===== src/rtl/serial_add_sub_pkg.sv =====
// rtl/serial_add_sub_pkg.sv - shared types and sizing helper for the bit-serial adder/subtractor
package serial_add_sub_pkg;

    typedef enum logic [1:0] {
        IDLE = 2'd0,
        RUN  = 2'd1,
        DONE = 2'd2
    } state_t;

    localparam int DEFAULT_WIDTH = 8;

    // Counter must hold the value N after the last RUN cycle.
    function automatic int cnt_width(input int n);
        return (n < 1) ? 1 : $clog2(n + 1);
    endfunction

endpackage


===== src/rtl/full_adder_1.sv =====
// rtl/full_adder_1.sv - single-bit full adder cell
module full_adder_1 (
    input  logic a,
    input  logic b,
    input  logic carry_in,
    output logic s,
    output logic carry_out
);

    assign s         = a ^ b ^ carry_in;
    assign carry_out = (a & b) | (a & carry_in) | (b & carry_in);

endmodule


===== src/rtl/serial_add_sub_ctrl.sv =====
// rtl/serial_add_sub_ctrl.sv - LSB-first bit-serial N-bit add/sub with start/ready, valid/ack handshake
// Optional signed overflow output enabled by SERIAL_ADD_SUB_OVERFLOW_EN.
module serial_add_sub_ctrl
    import serial_add_sub_pkg::*;
#(
    parameter int N = DEFAULT_WIDTH
) (
    input  logic         i_clk,
    input  logic         i_reset,
    input  logic         i_start,
    input  logic         i_sub,
    input  logic [N-1:0] i_a,
    input  logic [N-1:0] i_b,
    output logic         o_ready,
    output logic         o_valid,
    input  logic         i_ack,
    output logic [N-1:0] o_result,
    output logic         o_carry
`ifdef SERIAL_ADD_SUB_OVERFLOW_EN
    ,
    output logic         o_overflow
`endif
);

    localparam int CW = cnt_width(N);
    localparam logic [CW-1:0] LAST_CNT = CW'(N - 1);

    state_t        state_q, state_d;
    logic [CW-1:0] cnt_q, cnt_d;
    logic [N-1:0]  a_sr_q, a_sr_d;
    logic [N-1:0]  b_sr_q, b_sr_d;
    logic [N-1:0]  res_sr_q, res_sr_d;
    logic          carry_q, carry_d;
`ifdef SERIAL_ADD_SUB_OVERFLOW_EN
    logic          ovf_q, ovf_d;
`endif

    logic fa_s;
    logic fa_co;

    full_adder_1 u_fa (
        .a         (a_sr_q[0]),
        .b         (b_sr_q[0]),
        .carry_in  (carry_q),
        .s         (fa_s),
        .carry_out (fa_co)
    );

    always_comb begin
        state_d  = state_q;
        cnt_d    = cnt_q;
        a_sr_d   = a_sr_q;
        b_sr_d   = b_sr_q;
        res_sr_d = res_sr_q;
        carry_d  = carry_q;
`ifdef SERIAL_ADD_SUB_OVERFLOW_EN
        ovf_d    = ovf_q;
`endif
        case (state_q)
            IDLE: begin
                if (i_start) begin
                    // Subtraction as A + ~B + 1: the +1 rides in on the initial carry.
                    a_sr_d  = i_a;
                    b_sr_d  = i_sub ? ~i_b : i_b;
                    carry_d = i_sub;
                    cnt_d   = '0;
                    state_d = RUN;
                end
            end
            RUN: begin
                carry_d          = fa_co;
                res_sr_d         = res_sr_q >> 1;
                res_sr_d[N-1]    = fa_s;
                a_sr_d           = a_sr_q >> 1;
                b_sr_d           = b_sr_q >> 1;
                cnt_d            = cnt_q + CW'(1);
                if (cnt_q == LAST_CNT) begin
`ifdef SERIAL_ADD_SUB_OVERFLOW_EN
                    ovf_d = carry_q ^ fa_co;
`endif
                    state_d = DONE;
                end
            end
            DONE: begin
                if (i_ack) begin
                    state_d = IDLE;
                end
            end
            default: state_d = IDLE;
        endcase
    end

    always_ff @(posedge i_clk) begin
        if (i_reset) begin
            state_q  <= IDLE;
            cnt_q    <= '0;
            a_sr_q   <= '0;
            b_sr_q   <= '0;
            res_sr_q <= '0;
            carry_q  <= 1'b0;
`ifdef SERIAL_ADD_SUB_OVERFLOW_EN
            ovf_q    <= 1'b0;
`endif
        end else begin
            state_q  <= state_d;
            cnt_q    <= cnt_d;
            a_sr_q   <= a_sr_d;
            b_sr_q   <= b_sr_d;
            res_sr_q <= res_sr_d;
            carry_q  <= carry_d;
`ifdef SERIAL_ADD_SUB_OVERFLOW_EN
            ovf_q    <= ovf_d;
`endif
        end
    end

    assign o_ready  = (state_q == IDLE);
    assign o_valid  = (state_q == DONE);
    assign o_result = res_sr_q;
    assign o_carry  = carry_q;
`ifdef SERIAL_ADD_SUB_OVERFLOW_EN
    assign o_overflow = ovf_q;
`endif

endmodule


===== config.mk =====
export PLATFORM = asap7
export DESIGN_NAME = serial_add_sub_ctrl
export DESIGN_NICKNAME = d
export VERILOG_FILES = /design/src/rtl/serial_add_sub_pkg.sv /design/src/rtl/full_adder_1.sv /design/src/rtl/serial_add_sub_ctrl.sv
export SDC_FILE = /design/constraint.sdc
export NUM_CORES = 1
export LEC_CHECK = 0
export ABC_CLOCK_PERIOD_IN_PS = 200
export BUFFER_PORTS_ARGS = -buffer_cell BUFx2_ASAP7_75t_R
export CAP_MARGIN = 20
export CORE_ASPECT_RATIO = 0.7
export CORE_MARGIN = 1
export CORE_UTILIZATION = 50
export CORNER = TC
export DETAILED_ROUTE_END_ITERATION = 8
export HOLD_SLACK_MARGIN = 2.0
export PLACE_DENSITY = 0.81
export SYNTH_ARGS = -nofsm -noshare
export SYNTH_HDL_FRONTEND = slang
export SYNTH_SLANG_ARGS = --single-unit

===== constraint.sdc =====
# times in ps, capacitances in fF
create_clock -name i_clk -period 200 [get_ports i_clk]
set_input_delay 10 -clock i_clk [delete_from_list [all_inputs] [get_ports i_clk]]
set_output_delay 10 -clock i_clk [all_outputs]
set_load 1 [all_outputs]

==> flow_summary.toml, run 1 <==
[floorplan]
fp.dieH_um = 7.57
fp.coreArea_um2 = 42.6
die_width_um = 9.96
rows = 20
io_pins = 32
die_area_um2 = 75.4
initial_core_util_pct = 52.1

[setup_path]
cp_data_arrival_time_ps = 253
critPathRequiredTime_ps = 247
criticalPathCategory = "reg2reg"
slowest_stage = "DFFHQNx1"
cp_top_family = "flip-flops"
crit_buf_inv = 1
reg2reg_slack_ps = -6
timing.rr.start = "state_q[1]"
worstPathMaxFanout = 7
crit_chain = "BUFx3 > AND3x4 > AND2x4 > AO222x2"
reg2reg_depth = 4
cp_num_cells = 4
cpPeakStageDelay_ps = 75
critPathLaunchType = "flop"
reg2reg_to = "b_sr_q[3]"
endpoint_kind = "flop"

[logic_synthesis]
synth_largest_area_cell = "DFFHQNx1"
yosysUniqueCellTypes = 31
syn_nets = 176
synth_top_area_share_pct = 40.8
netlist_top_cells_area = "DFFHQNx1 41%, AOI221x1 6.4%, XOR2x2 5.8%, AO222x2 5.5%, OA21x2 5.1%"
syn_avg_cell_area_um2 = 0.144
ys_seq_elements = 31
yosysSeqAreaShare_pct = 40.8
ys_warn_count = 1
postSynthCellCount = 154
syn_area_um2 = 22.2

[final_layout]
multi_input_area_um2 = 11.2
fin_area_um2 = 28.6
seq_area_um2 = 9.05
syn2layout_area_growth_pct = 29.1
antennaDiodeCount = 0
nFillCells = 208
final_nets = 237
drive_above_1_share_pct = 55.6

[hold_path]
hold_end = "a_sr_q[6]"
hold_path_class = "in2reg"
holdPathStages = 4
min_from = "i_a[6]"

[power]
leakagePower_nw = 24.8
ir_worst_vdd_v = 0.00451
swShare_pct = 27.0
finalPower_w = 0.000413
clkPwrFrac_pct = 27.0
combPwrFrac_pct = 23.4
p_sw_w = 0.000112
power.density_mw_per_mm2 = 14400
p_seq_share_pct = 49.6
internal_power_w = 0.000302

[timing]
setup_ws_ps = -6.11
fmax_mhz = 4850
tightest_slew_ps = 54.5
rsz0062_at_grt = "yes"
finalCriticalPeriod_ps = 206
final_max_slew_viol_count = 0
fin_crit_sh_pct = 103
fin_skew_ps = 4.90
hold_violations = 0
setup_viol_count_final = 16
relSlewSlack_pct = 83.0
fin_hold_ws_ps = 2.70

[routing]
drc = 0
firstDrtPassIters = 3
drt_iter0_drc = 37
drt-total-wl_um = 424
vias = 1609
vias_per_cell = 6.29
wl_per_cell_um = 1.66
ant_nets = 0

[placement]
place.gp.congestion = 0.531
pre_cts_slack_ps = -3.14
portBuffers = 31
placed_area_um2 = 26.2
hpwlAfterDp_um = 320

[global_routing]
grt_use_m4_pct = 2.75
overflow = 0
grt_pass1_wl_um = 701
grt_start_max_net_pins = 13
grt_pass1_vias = 1616
grtUsagem2_pct = 15.0
grtUsagem3_pct = 14.3
grtUsageTotal_pct = 7.26
grt.busiest_layer = "M2"

[flow_run]
maxCapViolCount = 0

[status]
violations = "setup timing"
status = "complete, but fails checks"

[cts]
clkLatencyLatePin_ps = 51
cts_root_buf = "BUFx2"
clk_pin_slew_ps = 31
ctsHtreeMaxLevel = 2
cts_tree = "done"
clockBufferDepth = 2
cts_sinks = 31
cts_made_buffers = 5
## metrics by stage
| step | util [%] | setup TNS [ps] | cells |
|---|---|---|---|
| after detailed placement | 61.5 | -17.7 | 230 |
| final | 67.3 | -48.2 | 256 |
| after global placement | 61.5 | -0.273 | 230 |
| after floorplan | - | 0 | 154 |
| after CTS | 66.7 | -19.7 | 255 |
| after global routing | 67.3 | -110 | 256 |
## placed cells by master (no fill, tap or decap), types with 3 or more instances in the layout
master,synthesis,final
AOI221x1,7,7
AO222x2,7,7
INVx1,24,24
AO21x1,9,9
OA21x2,11,11
DFFHQNx1,31,30
XOR2x2,8,8
BUFx6f,2,7
NAND2x1,7,7
BUFx2,6,50
NOR2x1,3,3
OA211x2,9,9
BUFx4f,2,3
AOI21x1,3,3
BUFx3,0,12
AND2x4,1,4
## synth_stat cells
library cell,n
AO21x1,9
OAI21x1,2
NOR2x1,3
NAND2x2,1
AO32x1,1
OR4x1,1
OR2x2,1
DFFHQNx1,31
XNOR2x1,1
FAx1,1
XOR2x2,8
AOI21x1,3
NOR3x2,1
AND4x1,1
AND2x4,1
INVx1,24
NAND2x1,7
AOI22x1,1
AOI221x1,7
AND3x1,2
AND3x4,1
OA21x2,11
BUFx6f,2
INVx3,2
BUFx4f,2
AND2x2,5
OA211x2,9
BUFx2,6
OR5x1,1
OR3x1,2
AO222x2,7
## power groups by stage
stage          combinational, W  clock (W)  sequential, W
3_3_place_gp          0.0000839          0       0.000213
6_report              0.0000967   0.000111       0.000205
3_5_place_dp          0.0000859          0       0.000213
2_1_floorplan         0.0000633          0       0.000212
4_1_cts               0.0000948   0.000112       0.000205
5_1_grt                0.000101   0.000117       0.000206
## worst max-delay path by stage
| stage | slack [ps] | endpoint | start |
|---|---|---|---|
| global placement | -0.3 | o_carry | state_q[0] |
| global route | -10 | o_ready | state_q[0] |
| finish | -6 | b_sr_q[3] | state_q[1] |
| CTS | -4 | o_ready | state_q[0] |
| floorplan | 4 | cnt_q[1] | state_q[0] |
| detailed placement | -3 | o_carry | state_q[0] |
## layout make-up
type                    instances  share of cell area [%]
inverters                      26                    4.18
clock buffers                   8                    2.34
flip-flops and latches         31                    31.6
repair buffers                 64                    18.8
multi-input cells              87                    39.0
well taps                      40                    4.07
## state kept, by name, summed over array words and instances, names as in the netlist
name	cells
state_q	2
a_sr_q	8
o_result	8
cnt_q	4
o_carry	1
b_sr_q	8
## worst reg2reg max path, stage delays in order (launching register included)
cell	delay [ps]
DFFHQNx1	75
BUFx3	32
AND3x4	29
AND2x4	24
AO222x2	43
## repair_timing
item | in CTS | in global routing
hold buffers | 15 | 0
endpoints found under the setup margin | 17 | 19
endpoints found under the hold margin | 13 | 0
gates cloned | 0 | 1
gates resized for setup | 5 | 5
pin swaps | 5 | 3
setup buffers | 3 | 0
## layer usage
metal | vias up | wire (um)
M2 | 850 | 159
M4 | 29 | 31
M5 | 0 | 28
M1 | 653 | -
M3 | 77 | 205
M6 | 0 | 0
M7 | - | 0
## cell families after synthesis
group / count (synthesis) / share of synthesized area (%)
adder cells (fa/ha/maj): 1 / 0.920
buffers and inverters: 36 / 9.73
AND/OR/NAND/NOR: 27 / 12.9
flip-flops: 31 / 40.8
AO/OA/AOI/OAI: 50 / 29.1
XOR/XNOR: 9 / 6.57
(Power assumes the default switching activity.)
==> run 2: changes to the inputs <==
--- a/config.mk
+++ b/config.mk
@@ -10,11 +10,11 @@
 export CAP_MARGIN = 20
 export CORE_ASPECT_RATIO = 0.7
 export CORE_MARGIN = 1
-export CORE_UTILIZATION = 50
+export CORE_UTILIZATION = 35
 export CORNER = TC
 export DETAILED_ROUTE_END_ITERATION = 8
 export HOLD_SLACK_MARGIN = 2.0
-export PLACE_DENSITY = 0.81
+export PLACE_DENSITY = 0.62
 export SYNTH_ARGS = -nofsm -noshare
 export SYNTH_HDL_FRONTEND = slang
 export SYNTH_SLANG_ARGS = --single-unit
==> run 2 against run 1 <==
Count of clock-buffer cells in the layout decreased by 1. Register-to-register slack improved by 5 ps. First-iteration DRC count up 19%. Flip-flop and latch count stayed put. Sequential power is essentially flat. Maximum frequency grew 2.5%. Critical endpoint is now cnt_q[2]. Worst hold slack improved by 0.35 ps. Clock power is 5% higher. Sequential share of layout area down 0.83 points. Combinational power is 2.1% lower. Critical path type unchanged. The run still ends with setup timing unresolved. Utilization down 19 points. Total power increased by 0.51%.
==> flow_summary.toml, run 2 (synthesized netlist as in run 1, its figures left out) <==
[final_layout]
post-route-util_pct = 48.0
most-common-layout-cells = "49 x BUFx2, 30 x DFFHQNx1, 24 x INVx1"
fin_area_um2 = 29.4
drive_above_1_share_pct = 55.9
antennaDiodeCount = 0
fin_cells = 268
final_nets = 242
layout_commonest_cell = "BUFx2"
syn2layout_area_growth_pct = 32.6

[cts]
clkLatencyLatePin_ps = 50
cts_made_buffers = 5
clockBufferDepth = 2
cts_root_buf = "BUFx2"
cts_tree = "done"
cts_sinks = 31
clk_pin_slew_ps = 29
ctsHtreeMaxLevel = 2

[timing]
fin_skew_ps = 4.20
final_max_slew_viol_count = 0
rsz0062_at_grt = "yes"
hold_violations = 0
fin_crit_sh_pct = 100
fmax_mhz = 4980
finalCriticalPeriod_ps = 201
setup_tns_ps = -2.12
relSlewSlack_pct = 83.1
tightest_slew_ps = 54.0
setup_ws_ps = -0.990
setup_viol_count_final = 4

[status]
status = "complete, but fails checks"
violations = "setup timing"

[placement]
placedCellCount = 237
placed_area_um2 = 26.3
hpwlAfterDp_um = 296
portBuffers = 31
place.gp.congestion = 0.507

[global_routing]
grt_start_max_net_pins = 13
grtUsageTotal_pct = 5.20
overflow = 0
grt_pass1_vias = 1510
grt_pass1_wl_um = 664

[routing]
vias_per_cell = 5.81
drc = 0
wl_m2_um = 186
wl_per_cell_um = 1.50
firstDrtPassIters = 4
drt-total-wl_um = 402
m4_length_um = 23
ant_nets = 0
drt_iter0_drc = 44
vias = 1557
m3WireLength_um = 170

[hold_path]
hold_path_class = "in2reg"

[power]
ir_worst_vdd_v = 0.00326
leakagePower_nw = 26.4
finalPower_w = 0.000415
power.density_mw_per_mm2 = 14100

[floorplan]
die_area_um2 = 99.7
initial_core_util_pct = 36.2
rows = 24
io_pins = 32
die_width_um = 11.5
fp.coreArea_um2 = 61.2
fp.dieH_um = 8.66

[setup_path]
critPathRequiredTime_ps = 239
reg2reg_slack_ps = -1
worstPathMaxFanout = 3
endpoint_kind = "flop"
criticalPathCategory = "reg2reg"
critPathLaunchType = "flop"
cp_data_arrival_time_ps = 240

[flow_run]
maxCapViolCount = 0
==> run 2: worst paths after layout <==
| path | from | to | cells after the start |
|---|---|---|---|
| setup reg to reg | state_q[0] | cnt_q[2] | 4 |
| setup / recovery | state_q[0] | cnt_q[2] | 4 |
| hold reg to reg | a_sr_q[4] | a_sr_q[4] | 1 |
| hold / removal | i_b[7] | b_sr_q[7] | 4 |
==> run 2: per-layer routing <==
layer | global-route usage, % | up-vias | part of all wire, %
M6 | 0 | 0 | 0
M1 | - | 662 | -
M4 | 2.19 | 27 | 5.7
M3 | 8.62 | 53 | 42
M7 | 0 | - | 0
M2 | 12.2 | 815 | 46
M5 | 2.64 | 0 | 5.5
==> run 2: through the flow <==
stage / setup WS (ps) / hold WS (ps)
4_1_cts: -0.814 / 2.19
3_5_place_dp: 2.29 / 39.2
2_1_floorplan: 4.17 / 8.11
5_1_grt: -5.58 / 2.19
3_3_place_gp: 4.07 / 39.6
6_report: -0.990 / 3.05
==> run 2: power breakdown <==
group          internal [W]  switching (W)  total (W)
Clock             0.0000554      0.0000602   0.000116
Combinational     0.0000535      0.0000411  0.0000947
Sequential         0.000199     0.00000599   0.000205
==> run 2: final cells by class <==
type	instances	area, um2
inverters	26	1.20
fillers	319	31.8
flip-flops and latches	31	9.05
well taps	48	1.40
clock buffers	7	0.685
multi-input cells	88	11.2
repair buffers	68	5.89
==> run 2: critical path: stages (launching register included) <==
cell	delay [ps]
DFFHQNx2	74
BUFx6f	25
OR4x1	46
XNOR2x1	30
NOR3x2	15
==> run 2: timing repair <==
item / CTS / global route
gates cloned: 0 / 1
hold buffers: 13 / 2
gates resized for setup: 6 / 2
setup buffers: 5 / 3
pin swaps: 4 / 5
hold endpoints to repair: 11 / 2
endpoints found under the setup margin: 12 / 22
==> run 3: changes to the inputs <==
--- a/config.mk
+++ b/config.mk
@@ -17,4 +17,7 @@
 export PLACE_DENSITY = 0.62
 export SYNTH_ARGS = -nofsm -noshare
 export SYNTH_HDL_FRONTEND = slang
+export SYNTH_HIERARCHICAL = 1
+export SYNTH_MINIMUM_KEEP_SIZE = 0
 export SYNTH_SLANG_ARGS = --single-unit
+export TNS_END_PERCENT = 100
==> run 3 against run 2 <==
The flow still finishes with violations (setup timing). Non-clock buffer count rose by 7. Synthesized cell count rose by 2.6%. Sequential power barely moved. Utilization up 1.9 points. Routed wire length up 3.5%. Worst hold slack improved by 0.58 ps. Clock power about the same. Sequential share of layout area is 1.2 points lower. Count of clock-buffer cells in the layout grew 1. Total power is 2.9% higher. Worst setup slack got worse by 8.3 ps. Largest cell class unchanged.
==> flow_summary.toml, run 3 <==
[power]
finalPower_w = 0.000427
leakagePower_nw = 28.5
ir_worst_vdd_v = 0.00424
power.density_mw_per_mm2 = 14000

[routing]
drt_iter0_drc = 18
vias_per_cell = 6.05
drt-total-wl_um = 416
ant_nets = 0
firstDrtPassIters = 3
vias = 1687
drc = 0
wl_per_cell_um = 1.49

[placement]
pre_cts_slack_ps = -12.9
placedCellCount = 244
place.gp.congestion = 0.511
hpwlAfterDp_um = 293
portBuffers = 31

[global_routing]
overflow = 0
grt_start_max_net_pins = 12
grtUsageTotal_pct = 5.33
grt_pass1_wl_um = 680
grt_pass1_vias = 1536

[setup_path]
endpoint_kind = "flop"
criticalPathCategory = "reg2reg"
cpPeakStageDelay_ps = 57
cp_top_family = "flip-flops"
crit_buf_inv = 3
worstPathMaxFanout = 2
slowest_stage = "DFFHQNx1"
crit_chain = "INVx2 > FAx1 > BUFx3 > INVx3 > OR3x1 > OA211x2"
cp_data_arrival_time_ps = 258
critPathRequiredTime_ps = 249
critPathLaunchType = "flop"

[cts]
ctsHtreeMaxLevel = 2
clockBufferDepth = 2
cts_made_buffers = 5
clk_pin_slew_ps = 29
cts_tree = "done"
cts_sinks = 31
clkLatencyLatePin_ps = 51
cts_root_buf = "BUFx2"

[logic_synthesis]
synthArstFlopShare_pct = 0
yosysUniqueCellTypes = 28
syn_avg_cell_area_um2 = 0.140
syn_area_um2 = 22.1
synth_top_area_share_pct = 40.9
synth_largest_area_cell = "DFFHQNx1"
ys_warn_count = 33
ys.flop_type = "DFFHQNx1"
postSynthCellCount = 158
syn_nets = 180
ys_seq_elements = 31
netlist_top_cells_area = "DFFHQNx1 41%, XOR2x2 6.5%, AOI221x1 6.5%, OA21x2 5.1%, AO222x2 4.7%"
synth_common_cells = "31 x DFFHQNx1, 23 x INVx1, 11 x OA21x2"
yosysMostFrequentCell = "DFFHQNx1"
yosysSeqAreaShare_pct = 40.9

[final_layout]
syn2layout_area_growth_pct = 38.3
layout_commonest_cell = "BUFx2"
seq_area_um2 = 9.04
fin_cells = 279
post-route-util_pct = 50.0
nFillCells = 309
antennaDiodeCount = 0
drive_above_1_share_pct = 58.4
multi_input_area_um2 = 11.2
most-common-layout-cells = "52 x BUFx2, 31 x DFFHQNx1, 21 x INVx1"
final_nets = 252

[timing]
fin_skew_ps = 4.39
finalCriticalPeriod_ps = 209
fmax_mhz = 4780
rsz0062_at_grt = "yes"
hold_violations = 0
setup_ws_ps = -9.25
fin_crit_sh_pct = 105
final_max_slew_viol_count = 0
tightest_slew_ps = 53.3
setup_viol_count_final = 11
relSlewSlack_pct = 83.3

[floorplan]
io_pins = 32
die_width_um = 11.5
fp.dieH_um = 8.65
initial_core_util_pct = 36.1
fp.coreArea_um2 = 61.2
die_area_um2 = 99.5
rows = 24

[status]
status = "complete, but fails checks"
violations = "setup timing"

[hold_path]
hold_path_class = "in2reg"

[flow_run]
maxCapViolCount = 0
## run 3: cell types whose count changed in the layout (fill, tap and decap cells not counted), moves of 2 or more
cell    delta
INVx1      -3
INVx2      +2
OR3x1      +4
AO32x1     +2
BUFx2      +3
BUFx6f     +4
## run 3: kinds of logic after synthesis
logic type | synth area share, %
AO/OA/AOI/OAI | 28.3
buffers and inverters | 10.7
flip-flops | 40.9
AND/OR/NAND/NOR | 12.7
XOR/XNOR | 6.53
adder cells (fa/ha/maj) | 0.923
## run 3: worst paths after layout
| path | start | endpoint | slack, ps | cells past startpoint |
|---|---|---|---|---|
| worst max-delay path | b_sr_q[0] | o_result[7] | -9 | 6 |
| worst min-delay path | i_a[3] | a_sr_q[3] | 4 | 4 |
| worst max register to register | b_sr_q[0] | o_result[7] | -9 | 6 |
| worst min register to register | a_sr_q[2] | a_sr_q[2] | 60 | 1 |
## run 3: what timing repair did
action                                  CTS  global route
gates cloned                              3             0
setup buffers                             7             1
pin swaps                                13             5
endpoints found under the setup margin   22            21
hold endpoints to repair                 13             3
hold buffers                             13             3
resized for setup                        15            12
## run 3: power breakdown
part | leakage (nW) | total, W | internal [W] | switching (W)
registers | 6.96 | 0.000205 | 0.000199 | 0.00000574
clock network | 0.784 | 0.000117 | 0.0000559 | 0.0000607
logic | 20.7 | 0.000106 | 0.0000617 | 0.0000443
## run 3: area by class of cell
class	instances	share of cell area, %
sequential	31	29.6
multi-input combinational	90	36.6
timing repair buffer	75	22.5
clock buffer	8	2.34
inverter	27	4.39
tap	48	4.58
## run 3: worst min-delay path: cells and delay by family
| kind | cells | cell delay (ps) |
|---|---|---|
| buffers and inverters | 2 | 32 |
| and+or+nand+nor | 1 | 11 |
| AOI/OAI and AO/OA | 1 | 15 |
## run 3: through the flow
step / TNS, ps / hold slack [ps] / instance area (um2)
after floorplan: -8.22 / 8.11 / 22.1
after detailed placement: -51.4 / 41.0 / 26.6
after global routing: -127 / 3.30 / 30.6
after global placement: -50.8 / 41.6 / 26.6
after CTS: -71.9 / 2.29 / 29.7
final: -38.7 / 3.62 / 30.6
## run 3: routing by layer
layer	global-route usage, %	vias up	routed length (um)
M2	12.6	883	179
M5	2.89	0	25
M7	0	-	0
M3	8.79	85	176
M4	2.11	30	35
M1	-	689	-
M6	0	0	0
